**config.mk**
```make
export PLATFORM = asap7
export DESIGN_NAME = phy_tx
export DESIGN_NICKNAME = d
export VERILOG_FILES = /design/src/rtl/phy_pkg.sv /design/src/rtl/phy_tx_serializer.sv /design/src/rtl/phy_tx.sv
export SDC_FILE = /design/constraint.sdc
export NUM_CORES = 1
export LEC_CHECK = 0
export BUFFER_PORTS_ARGS = -buffer_cell BUFx2_ASAP7_75t_R
export CAP_MARGIN = 20
export CORE_ASPECT_RATIO = 1.1
export CORE_MARGIN = 1
export CORE_UTILIZATION = 25
export CORNER = WC
export CTS_BUF_LIST = BUFx2_ASAP7_75t_R
export DETAILED_ROUTE_END_ITERATION = 6
export PLACE_DENSITY = 0.53
export SETUP_SLACK_MARGIN = 20.0
export SYNTH_ARGS = -nofsm -noshare
export SYNTH_HDL_FRONTEND = slang
export SYNTH_SLANG_ARGS = --single-unit
```
**constraint.sdc**
```tcl
# times in ps, capacitances in fF
create_clock -name clk_8f -period 720 [get_ports clk_8f]
set_input_delay 144 -clock clk_8f [delete_from_list [all_inputs] [get_ports clk_8f]]
set_output_delay 144 -clock clk_8f [all_outputs]
set_load 2 [all_outputs]
```
**src/rtl/phy_pkg.sv**
```systemverilog
// phy_pkg: constants and lane-index type shared by phy_tx and phy_rx.
// Revision 1.0
`default_nettype none

package phy_pkg;

  localparam logic [7:0]  COM_BYTE_DEFAULT = 8'hBC;
  localparam int unsigned BITS_PER_FRAME   = 8;

  typedef enum logic {
    LANE_0 = 1'b0,
    LANE_1 = 1'b1
  } lane_idx_e;

  function automatic lane_idx_e next_lane(input lane_idx_e lane);
    return (lane == LANE_0) ? LANE_1 : LANE_0;
  endfunction

endpackage

`default_nettype wire

```
**src/rtl/phy_tx_serializer.sv**
```systemverilog
// phy_tx_serializer: 8-bit MSB-first load/shift register for one lane.
// Revision 1.0
`default_nettype none

module phy_tx_serializer (
  input  logic       clk_8f,
  input  logic       reset_L,
  input  logic       load,
  input  logic [7:0] load_data,
  output logic       serial_o
);

  logic [7:0] shift_q;
  logic [7:0] shift_d;

  always_comb begin
    shift_d = {shift_q[6:0], 1'b0};
    if (load) begin
      shift_d = load_data;
    end
  end

  always_ff @(posedge clk_8f or negedge reset_L) begin
    if (!reset_L) begin
      shift_q <= 8'h00;
    end else begin
      shift_q <= shift_d;
    end
  end

  assign serial_o = shift_q[7];

endmodule

`default_nettype wire

```
**src/rtl/phy_tx.sv**
```systemverilog
// phy_tx: two-source, two-lane striping transmitter serialized at 8f from a single clock.
// Revision 1.0. Optional macro PHY_TX_PREAMBLE_EN adds a COM-only preamble after reset.
`default_nettype none

module phy_tx
  import phy_pkg::*;
#(
  parameter logic [7:0]  COM_BYTE        = COM_BYTE_DEFAULT,
  parameter int unsigned PREAMBLE_FRAMES = 4
) (
  input  logic       clk_8f,
  input  logic       reset_L,
  input  logic       enable,
  input  logic [7:0] data_in_0,
  input  logic [7:0] data_in_1,
  input  logic       valid_in_0,
  input  logic       valid_in_1,
  output logic       frame_sync,
  output logic       out_0,
  output logic       out_1
);

  localparam logic [2:0] LAST_BIT = 3'(BITS_PER_FRAME - 1);

  logic [2:0] bit_cnt_q;
  lane_idx_e  lane_ptr_q;
  lane_idx_e  lane_ptr_d;
  logic [7:0] smp_data_0_q;
  logic [7:0] smp_data_1_q;
  logic [1:0] smp_valid_q;
  logic [7:0] load_byte_0;
  logic [7:0] load_byte_1;
  logic       boundary;
  logic       preamble_active;

  assign boundary = (bit_cnt_q == LAST_BIT);

`ifdef PHY_TX_PREAMBLE_EN
  localparam int unsigned PRE_W = $clog2(PREAMBLE_FRAMES + 2);
  localparam logic [PRE_W-1:0] PRE_DONE = PRE_W'(PREAMBLE_FRAMES);

  logic [PRE_W-1:0] pre_cnt_q;
  logic [PRE_W-1:0] pre_cnt_d;

  assign preamble_active = (pre_cnt_q != PRE_DONE);

  always_comb begin
    pre_cnt_d = pre_cnt_q;
    if (boundary && preamble_active) begin
      pre_cnt_d = pre_cnt_q + PRE_W'(1);
    end
  end

  always_ff @(posedge clk_8f or negedge reset_L) begin
    if (!reset_L) begin
      pre_cnt_q <= '0;
    end else begin
      pre_cnt_q <= pre_cnt_d;
    end
  end
`else
  logic unused_preamble;
  assign unused_preamble = (PREAMBLE_FRAMES != 0);
  assign preamble_active = 1'b0;
`endif

  assign frame_sync = boundary && !preamble_active;

  // Source 0 is placed before source 1; each valid byte advances the lane pointer.
  always_comb begin
    lane_ptr_d  = lane_ptr_q;
    load_byte_0 = COM_BYTE;
    load_byte_1 = COM_BYTE;
    if (!preamble_active) begin
      if (smp_valid_q[0]) begin
        if (lane_ptr_d == LANE_0) begin
          load_byte_0 = smp_data_0_q;
        end else begin
          load_byte_1 = smp_data_0_q;
        end
        lane_ptr_d = next_lane(lane_ptr_d);
      end
      if (smp_valid_q[1]) begin
        if (lane_ptr_d == LANE_0) begin
          load_byte_0 = smp_data_1_q;
        end else begin
          load_byte_1 = smp_data_1_q;
        end
        lane_ptr_d = next_lane(lane_ptr_d);
      end
    end
  end

  always_ff @(posedge clk_8f or negedge reset_L) begin
    if (!reset_L) begin
      bit_cnt_q    <= 3'd0;
      lane_ptr_q   <= LANE_0;
      smp_data_0_q <= 8'h00;
      smp_data_1_q <= 8'h00;
      smp_valid_q  <= 2'b00;
    end else begin
      bit_cnt_q <= bit_cnt_q + 3'd1;
      if (boundary) begin
        lane_ptr_q   <= lane_ptr_d;
        smp_data_0_q <= data_in_0;
        smp_data_1_q <= data_in_1;
        smp_valid_q  <= {valid_in_1, valid_in_0} & {2{enable && !preamble_active}};
      end
    end
  end

  phy_tx_serializer u_ser_0 (
    .clk_8f    (clk_8f),
    .reset_L   (reset_L),
    .load      (boundary),
    .load_data (load_byte_0),
    .serial_o  (out_0)
  );

  phy_tx_serializer u_ser_1 (
    .clk_8f    (clk_8f),
    .reset_L   (reset_L),
    .load      (boundary),
    .load_data (load_byte_1),
    .serial_o  (out_1)
  );

endmodule

`default_nettype wire

```
## After elaboration in Yosys (flattened, before gate mapping)

Cells that the tools add are included.

| word-level totals | value |
|---|---|
| bits in registers | 38 |
| input port bits | 21 |
| output and inout port bits | 3 |
| logic and storage cells | 24 |

| operators by class | value |
|---|---|
| add/subtract/negate cells | 1 |
| equal/unequal tests | 1 |
| muxes and demuxes | 14 |
| bitwise operators | 1 |

Operators with widths:

| cell | number |
|---|---|
| 8-bit two-way mux | 10 |
| 1-bit two-way mux | 4 |
| 3-bit by 1-bit adder with 3-bit output, second input constant | 1 |
| 3-bit == test, second input constant | 1 |
| 2-bit AND | 1 |

## Logic depth before layout (Yosys ltp)

Gate-level depths: netlist of the first run.

| depth | value |
|---|---|
| depth in word-level cells | 5 |
| gate-level depth with buffers | 5 |
| mapped depth without buffers | 4 |

## By module

A second synthesis of the first run with hierarchy kept.

| unflattened totals | value |
|---|---|
| cells, all modules | 181 |
| area, all modules | 28.256 µm² |

Modules (own cells, without submodules):

| module | instances | cells each | area each (µm²) | sequential area each (µm²) |
|---|---|---|---|---|
| phy_tx | 1 | 127 | 18.546 | 8.340 |
| phy_tx_serializer | 2 | 27 | 4.855 | 3.033 |

## Worst setup path before layout of the first run

OpenSTA, ideal clock, no wires.

| timing path | value |
|---|---|
| path kind | reg2out |
| from | register bit_cnt_q[0] |
| to | output frame_sync |
| arrival time | 256.1 ps |
| required time | 576.0 ps |
| setup slack | 319.9 ps |
| stages on the path, launching flop included | 5 |
| buffers on the path | 2 |
| cell sequence | DFFASRHQNx1 -> OR3x2 -> INVx3 -> BUFx12f -> BUFx12f |

| between the ends | value |
|---|---|
| word-level cells in the longest chain between the ends | 1 |

Ends and longest elaborated chain:

| what | line | RTL |
|---|---|---|
| start: declaration | phy_tx.sv:25 | `logic [2:0] bit_cnt_q;` |
| start signal: assignment | phy_tx.sv:102 | `bit_cnt_q <= bit_cnt_q + 3'd1;` |
| 3-bit == test | phy_tx.sv:36 | `assign boundary = (bit_cnt_q == LAST_BIT);` |
| end: declaration | phy_tx.sv:18 | `output logic frame_sync,` |

Every way passes these cells.

## Worst setup path after layout of the first run

Same ends and word-level chain as after synthesis.

==> results of run 1 <==
final cells by class:
cell class | count | area, um2 | share of cell area (%)
inverter | 6 | 0.2916 | 0.9116
timing repair buffer | 26 | 1.910 | 5.971
clock inverter | 2 | 0.1166 | 0.3646
tie | 38 | 1.662 | 5.196
clock buffer | 6 | 0.4374 | 1.367
sequential | 38 | 14.41 | 45.03
multi-input combinational | 95 | 10.83 | 33.86
tap | 80 | 2.333 | 7.293
worst paths after layout:
kind / from / endpoint / slack (ps)
setup / recovery: bit_cnt_q[0] / frame_sync / 214
hold / removal: u_ser_0.shift_q[4] / u_ser_0.shift_q[5] / 68
setup reg to reg: bit_cnt_q[0] / smp_data_1_q[2] / 297
hold reg to reg: u_ser_0.shift_q[4] / u_ser_0.shift_q[5] / 68
max in group asynchronous: reset_L / u_ser_0.shift_q[0] / 490
min in group asynchronous: reset_L / u_ser_0.shift_q[5] / 84
cells in the final DEF (no fill, tap or decap), types with 2 or more instances in the layout:
| cell type | synthesis | layout |
|---|---|---|
| AND3x1 | 7 | 7 |
| BUFx2 | 2 | 31 |
| OAI22x1 | 5 | 5 |
| INVx1 | 5 | 5 |
| OA31x2 | 2 | 2 |
| OAI21x1 | 5 | 5 |
| AO31x2 | 5 | 5 |
| AO21x1 | 2 | 2 |
| TIEHIx1 | 1 | 38 |
| DFFASRHQNx1 | 38 | 38 |
| INVx2 | 0 | 2 |
| AOI21x1 | 2 | 2 |
| NOR2x1 | 17 | 17 |
| AO32x1 | 5 | 5 |
| XNOR2x2 | 2 | 2 |
| OA21x2 | 4 | 4 |
| AOI22x1 | 4 | 4 |
| AO21x2 | 15 | 15 |
| OR3x1 | 8 | 8 |
| XOR2x2 | 3 | 3 |
| OR2x2 | 6 | 6 |
where the power goes:
| group | switching [mW] | internal [mW] | leakage, nW |
|---|---|---|---|
| Combinational | 0.0107 | 0.00995 | 173 |
| Clock | 0.0159 | 0.00721 | 7.07 |
| Sequential | 0.00592 | 0.0438 | 93.1 |
cells by family (layout without fill, tap and decap cells):
family / Yosys count / after routing / synth area share [%]
XOR/XNOR: 5 / 5 / 2.960
AND/OR/NAND/NOR: 41 / 41 / 13.29
AO/OA/AOI/OAI: 49 / 49 / 23.74
other: 1 / 38 / 0.1615
flip-flops: 38 / 38 / 53.18
buffers and inverters: 16 / 40 / 6.674
flip-flops by register name (all words and copies together), names as in the netlist:
signal           count
u_ser_0.shift_q      8
smp_data_1_q         8
u_ser_1.shift_q      8
smp_valid_q          2
lane_ptr_q           1
bit_cnt_q            3
smp_data_0_q         8
per-stage QoR:
step	hold slack (ps)	power, mW	instances	util [%]	area [um2]
2_1_floorplan	73.17	0.06670	187	-	28.71
3_3_place_gp	73.90	0.07197	283	29.45	31.43
5_1_grt	67.39	0.09764	291	29.97	31.99
3_5_place_dp	74.47	0.07195	283	29.45	31.43
4_1_cts	68.55	0.09467	291	29.97	31.99
6_report	67.94	0.09372	291	29.97	31.99
worst max-delay path, cell delays in order (launching register included):
cell         delay (ps)
DFFASRHQNx1         119
OR3x2                68
INVx3                41
BUFx2                50
per-layer routing:
metal / wire [um] / vias to the layer above / track usage [%]
M7: 0 / - / 0
M6: 0 / 0 / 0
M5: 14 / 0 / 1.247
M4: 36 / 17 / 1.864
M3: 226 / 68 / 7.293
M2: 207 / 931 / 10.24
M1: - / 605 / -
cells in the mapped netlist:
| master | number | area share (%) |
|---|---|---|
| DFFASRHQNx1 | 38 | 53 |
| NOR2x1 | 17 | 5.5 |
| AO21x2 | 15 | 5.7 |
| OR3x1 | 8 | 2.6 |
| AND3x1 | 7 | 2.3 |
| OR2x2 | 6 | 1.9 |
| AO31x2 | 5 | 4.3 |
| AO32x1 | 5 | 2.2 |
| BUFx6f | 5 | 2.7 |
| INVx1 | 5 | 0.81 |
| OAI21x1 | 5 | 2.2 |
| OAI22x1 | 5 | 2.7 |
| AOI22x1 | 4 | 2.2 |
| OA21x2 | 4 | 1.5 |
| XOR2x2 | 3 | 1.8 |
| AO21x1 | 2 | 0.65 |
| AOI21x1 | 2 | 0.86 |
| BUFx12f | 2 | 1.9 |
| BUFx2 | 2 | 0.54 |
| OA31x2 | 2 | 1.6 |
| XNOR2x2 | 2 | 1.2 |
| AND2x2 | 1 | 0.32 |
| BUFx4f | 1 | 0.43 |
| INVx3 | 1 | 0.27 |
| NAND2x1 | 1 | 0.32 |
| OR3x2 | 1 | 0.38 |
| TIEHIx1 | 1 | 0.16 |
==> results.json, run 1 <==
{
  "status": "finished, final reports clean",
  "cts_tree": "built",
  "drc": 0,
  "clk-insertion-delay-late_ps": 79,
  "drive_gt1_share_pct": 35.07,
  "grt_first_pass_wirelength_um": 786,
  "cts_setup_buffers": 0,
  "start_kind": "flop",
  "yosysWarnings": 1,
  "min_period_over_period_pct": 70.24,
  "slew_violations": 0,
  "routed_wl_um": 485,
  "dieWidth_um": 11.93,
  "timing.final.ws_setup_ps": 214.2,
  "finalHoldViolations": 0,
  "dpl.hpwl_um": 342.5,
  "diodes": 0,
  "grt_pass1_vias": 1489,
  "slew_headroom_pct": 39.34,
  "hp-class": "flop to flop",
  "fillers": 538,
  "area_growth_pct": 18.08,
  "ir_drop_mv": 0.7658,
  "io_pins": 24,
  "die_area_um2": 154.0,
  "track_usage_pct": 4.161,
  "wl_per_cell_um": 1.667,
  "cp_data_required_time_ps": 576,
  "start_util_pct": 25.38,
  "max_slew.worst_pin.slew_ps": 194.1,
  "syn-mean-instance-area_um2": 0.1806,
  "syn_area_um2": 27.09,
  "end_kind": "output pin",
  "die_y_um": 12.92,
  "crit_path_max_fanout": 18,
  "netlist_instances": 150,
  "holdBufCountCts": 0,
  "final_nets": 231,
  "grt-ovfl-total": 0,
  "coreArea_um2": 106.7,
  "rsz0062_at_grt": "false",
  "r2r_cells": 4,
  "cts.sinks": 38,
  "fmax_mhz": 1977,
  "drtIter0Drc": 79,
  "pwr_density_cell_nw_per_um2": 2930,
  "num_vias": 1621,
  "clk_path_buf_depth": 2,
  "drt_pass1_iterations": 4,
  "ys_ff_latch": 38,
  "cts_inserted_buffers": 5,
  "period_needed_ps": 505.8,
  "finalSetupViolCount": 0,
  "skew_ps": 7.649,
  "p_leak_nw": 273.0,
  "htreeDepth": 2,
  "viasPerCell": 5.570,
  "port_buffers": 23,
  "cap_violations": 0,
  "cts_resized": 0,
  "grt_max_degree": 33,
  "gp_congestion": 0.5014,
  "ys_types": 27,
  "setup_tns_ps": 0,
  "path_class": "flop to output pin",
  "clkTransAtPathRegs_ps": 55,
  "min_path_cells": 1,
  "seq_area_frac_synth_pct": 53.18,
  "ant_nets": 0,
  "crit_arrival_ps": 362,
  "fp-row-count": 40,
  "place_ws_ps": 308.5,
  "cts_root_buf": "BUFx2"
}
(Power assumes the default switching activity.)
==> run 2: changes to the inputs <==
- clock period: 720 -> 470 ps (I/O delays scaled with it)
==> run 2 against run 1 <==
  * Clock power up 50%
  * Register-to-register slack worse by 210 ps
  * Final cell count up 1.7%
  * Setup slack worse by 170 ps
  * Clock skew up 0.19 ps
  * Sequential power up 49%
  * First-iteration DRC count down 27%
  * Routed wire length up 4.1%
  * Sequential share of layout area down 0.65 points
  * Global-route usage up 0.057 points
  * Design area up 1.5%
  * Non-clock buffer count up 5
  * Critical path type unchanged
  * Critical endpoint unchanged
  * Highest routed layer unchanged
==> results.json, run 2 (synthesis results as in run 1) <==
{
  "status": "finished, final reports clean",
  "grt_max_degree": 29,
  "wl_per_cell_um": 1.706,
  "fmax_mhz": 2350,
  "drt_pass1_iterations": 4,
  "finalSetupViolCount": 0,
  "cts_tree": "built",
  "start_kind": "flop",
  "drc": 0,
  "port_buffers": 23,
  "start_util_pct": 25.38,
  "wl_m3_um": 245,
  "rrSetupSlack_ps": 85,
  "drive_gt1_share_pct": 36.57,
  "grt-ovfl-total": 0,
  "holdWs_ps": 39.88,
  "routed-wl-m4_um": 35,
  "clk_path_buf_depth": 2,
  "grt_first_pass_wirelength_um": 805,
  "ant_nets": 0,
  "cp_data_required_time_ps": 376,
  "p_leak_nw": 288.9,
  "power_switching_mw": 0.04842,
  "viasPerCell": 5.649,
  "comb_power_share_pct": 24.4,
  "skew_ps": 7.838,
  "slew_headroom_pct": 42.26,
  "die_y_um": 12.92,
  "fp-row-count": 40,
  "dieWidth_um": 11.93,
  "pwr_density_cell_nw_per_um2": 4423,
  "final_cell_mix": "38 x DFFASRHQNx1, 38 x TIEHIx1, 36 x BUFx2",
  "slew_violations": 0,
  "internal_power_mw": 0.09484,
  "cts.sinks": 38,
  "end_kind": "output pin",
  "period_needed_ps": 425.5,
  "cap_violations": 0,
  "drtIter0Drc": 58,
  "grt.m3_usage_pct": 7.654,
  "clockPowerShare_pct": 24.1,
  "gp_congestion": 0.5085,
  "crit_arrival_ps": 332,
  "crit_path_max_fanout": 14,
  "dpl.hpwl_um": 344.3,
  "m2_length_um": 212,
  "globalRoutem4Util_pct": 1.651,
  "cts_inserted_buffers": 5,
  "diodes": 0,
  "path_class": "flop to output pin",
  "die_area_um2": 154.0,
  "routed_wl_um": 505,
  "final_nets": 237,
  "rsz0062_at_grt": "false",
  "num_vias": 1672,
  "finalHoldViolations": 0,
  "p_sw_share_pct": 33.73,
  "m2_usage_pct": 10.33,
  "gr-max-usage-layer": "M2",
  "clkTransAtPathRegs_ps": 52,
  "grt_pass1_vias": 1567,
  "area_growth_pct": 19.80,
  "hp-class": "input pin to asynchronous set/reset pin",
  "critPathMaxStageDelay_ps": 104,
  "power.share.sequential_pct": 51.5,
  "cts_root_buf": "BUFx2",
  "max_slew.worst_pin.slew_ps": 184.8,
  "htreeDepth": 2,
  "track_usage_pct": 4.219,
  "cp_cell_sequence": "OR3x2, INVx6, BUFx2",
  "setup_tns_ps": 0,
  "min_period_over_period_pct": 90.54,
  "slowest_stage": "DFFASRHQNx1",
  "ir_drop_mv": 1.214,
  "io_pins": 24,
  "coreArea_um2": 106.7,
  "clk-insertion-delay-late_ps": 77
}
[run 2: area by class of cell]
type | instances | area [um2]
sequential | 38 | 14.41
multi-input combinational | 95 | 10.83
fill | 526 | 74.27
clock buffer | 7 | 0.5103
timing repair buffer | 31 | 2.289
timing repair inverter | 1 | 0.08748
inverter | 6 | 0.3353
tie | 38 | 1.662
tap | 80 | 2.333
[run 2: repair_timing]
action,CTS,global route
gates cloned,0,1
hold buffers,0,0
endpoints found under the setup margin,1,1
setup buffers,2,0
gates resized for setup,2,1
[run 2: power groups by stage]
stage                     Combinational [mW]  Sequential, mW  Clock (mW)
after floorplan                       0.0291          0.0729           0
after global placement                0.0350          0.0760           0
after detailed placement              0.0351          0.0759           0
after CTS                             0.0351          0.0741      0.0357
after global routing                  0.0372          0.0747      0.0378
final                                 0.0350          0.0740      0.0346
[run 2: worst paths after layout]
check	from	end	depth (start not counted)
hold reg to reg	u_ser_0.shift_q[0]	u_ser_0.shift_q[1]	1
setup reg to reg	bit_cnt_q[1]	u_ser_0.shift_q[7]	4
min in group clk_8f	data_in_0[1]	smp_data_0_q[1]	2
hold / removal	reset_L	u_ser_0.shift_q[5]	1
setup / recovery	bit_cnt_q[1]	frame_sync	3
max in group asynchronous	reset_L	lane_ptr_q	2
[run 2: critical path: cells and delay by family (launching register included)]
| kind | cells | cell delay, ps |
|---|---|---|
| DFF | 1 | 104 |
| buffers and inverters | 2 | 70 |
| and+or+nand+nor | 1 | 79 |
[run 2: layer usage]
| metal | vias up | share of wire (%) |
|---|---|---|
| M1 | 616 | - |
| M2 | 983 | 42 |
| M3 | 60 | 49 |
| M4 | 13 | 6.9 |
| M5 | 0 | 2.4 |
| M6 | 0 | 0 |
| M7 | - | 0 |
[run 2: through the flow]
stage               instance area, um2  utilization (%)  instances  setup WS (ps)  power (mW)
floorplan                        28.71                -        187          119.9      0.1020
global placement                 31.67            29.67        286          86.03      0.1109
detailed placement               31.67            29.67        286          83.36      0.1110
CTS                              32.35            30.31        295          25.81      0.1449
global route                     32.46            30.41        296          27.00      0.1497
finish                           32.46            30.41        296          44.47      0.1435
==> run 3: changes to the inputs <==
- CTS_BUF_LIST: BUFx2_ASAP7_75t_R -> default
==> run 3 against run 2 <==
  * Via count fell by 1.3%
  * Routed wire length fell by 2.0%
  * Worst hold slack improved by 2.4 ps
  * Clock skew fell by 3.1 ps
  * Sequential power barely moved
  * Sequential cell count did not move
  * Highest routed layer unchanged
==> results.json, run 3 (synthesis results as in run 1) <==
{
  "status": "finished, final reports clean",
  "clk-insertion-delay-late_ps": 79,
  "slew_violations": 0,
  "coreArea_um2": 106.7,
  "num_vias": 1651,
  "crit_arrival_ps": 334,
  "crit_path_max_fanout": 28,
  "p_leak_nw": 288.6,
  "fmax_mhz": 2334,
  "drt_pass1_iterations": 3,
  "slowest_stage": "DFFASRHQNx1",
  "grt_first_pass_wirelength_um": 804,
  "routed-wl-m4_um": 32,
  "final_nets": 236,
  "htreeDepth": 2,
  "rsz0062_at_grt": "false",
  "start_util_pct": 25.38,
  "skew_ps": 4.754,
  "die_area_um2": 154.0,
  "fp-row-count": 40,
  "cts.sinks": 38,
  "path_delay_family": "flip-flops",
  "ant_nets": 0,
  "m2_length_um": 212,
  "finalSetupViolCount": 0,
  "path_buf_inv": 2,
  "cap_violations": 0,
  "dpl.hpwl_um": 344.3,
  "cts_inserted_buffers": 5,
  "cp_cell_sequence": "OR3x2, INVx6, BUFx2",
  "grt-ovfl-total": 0,
  "cp_data_required_time_ps": 376,
  "diodes": 0,
  "clk_path_buf_depth": 2,
  "clkTransAtPathRegs_ps": 34,
  "setup_tns_ps": 0,
  "cts_tree": "built",
  "slew_headroom_pct": 42.67,
  "viasPerCell": 5.597,
  "critPathMaxStageDelay_ps": 98,
  "area_growth_pct": 20.02,
  "port_buffers": 23,
  "period_needed_ps": 428.4,
  "grt_max_degree": 29,
  "hp-class": "input pin to asynchronous set/reset pin",
  "start_kind": "flop",
  "finalHoldViolations": 0,
  "ir_drop_mv": 1.324,
  "io_pins": 24,
  "path_class": "flop to output pin",
  "pwr_density_cell_nw_per_um2": 4633,
  "holdBufCountCts": 0,
  "drc": 0,
  "drtIter0Drc": 44,
  "utilization_pct": 30.46,
  "track_usage_pct": 4.214,
  "wl_m3_um": 236,
  "max_slew.worst_pin.slew_ps": 183.5,
  "end_kind": "output pin",
  "routed_wl_um": 495,
  "grt_pass1_vias": 1572,
  "final_cell_mix": "38 x DFFASRHQNx1, 38 x TIEHIx1, 31 x BUFx2",
  "wl_per_cell_um": 1.678,
  "drive_gt1_share_pct": 36.28,
  "die_y_um": 12.92,
  "gp_congestion": 0.5085,
  "min_period_over_period_pct": 91.15,
  "dieWidth_um": 11.93,
  "fillers": 522,
  "cts_root_buf": "BUFx4"
}
## run 3: cell types whose count changed in the layout (fill, tap and decap cells not counted)
| cell | previous run | this run |
|---|---|---|
| BUFx2 | 36 | 31 |
| BUFx4 | 0 | 5 |
| INVx4 | 1 | 0 |
## run 3: routing by layer
metal  share of wire [%]  global-route usage (%)  vias up
M1                     -                       -      614
M4                   6.5                   1.651       15
M3                    48                   7.634       59
M5                   2.4                   1.220        0
M6                     0                       0        0
M7                     0                       0        -
M2                    43                   10.33      963
## run 3: path summary, 6_finish.rpt
kind | from | to | slack [ps] | depth (start not counted)
min in group clk_8f | data_in_0[1] | smp_data_0_q[1] | 42 | 2
min reg2reg | u_ser_0.shift_q[3] | u_ser_0.shift_q[4] | 74 | 1
min | reset_L | u_ser_0.shift_q[4] | 42 | 1
max reg2reg | bit_cnt_q[0] | u_ser_0.shift_q[7] | 102 | 4
max | bit_cnt_q[0] | frame_sync | 42 | 3
max in group asynchronous | reset_L | lane_ptr_q | 299 | 2
## run 3: final cells by class
class / instances / area, um2 / share of cell area, %
timing repair buffer: 31 / 2.289 / 7.040
inverter: 6 / 0.3353 / 1.031
tie: 38 / 1.662 / 5.112
tap: 80 / 2.333 / 7.175
sequential: 38 / 14.41 / 44.30
clock buffer: 7 / 0.6561 / 2.018
multi-input combinational: 95 / 10.83 / 33.32
## run 3: through the flow
stage	total power [mW]	instance area, um2	hold WS (ps)	instances	setup slack (ps)
after detailed placement	0.1110	31.67	74.49	286	83.36
final	0.1506	32.51	42.32	295	41.58
after CTS	0.1520	32.44	40.33	294	22.21
after global placement	0.1109	31.67	73.83	286	86.03
after floorplan	0.1020	28.71	65.75	187	119.9
after global routing	0.1566	32.51	38.47	295	24.27
## run 3: worst reg2reg max path, stage by stage (launching register included)
cell         delay (ps)
DFFASRHQNx1          98
OR3x2                71
BUFx2                88
AO31x2               61
OAI22x1              21
## run 3: repair_timing
action / 4_1_cts / 5_1_grt
resized for setup: 3 / 0
setup buffers: 1 / 1
endpoints found under the hold margin: 0 / 0
endpoints found under the setup margin: 1 / 1
## run 3: report_power, final
group	switching, mW	internal, mW
Sequential	0.00675	0.0674
Combinational	0.0190	0.0159
Clock	0.0229	0.0183
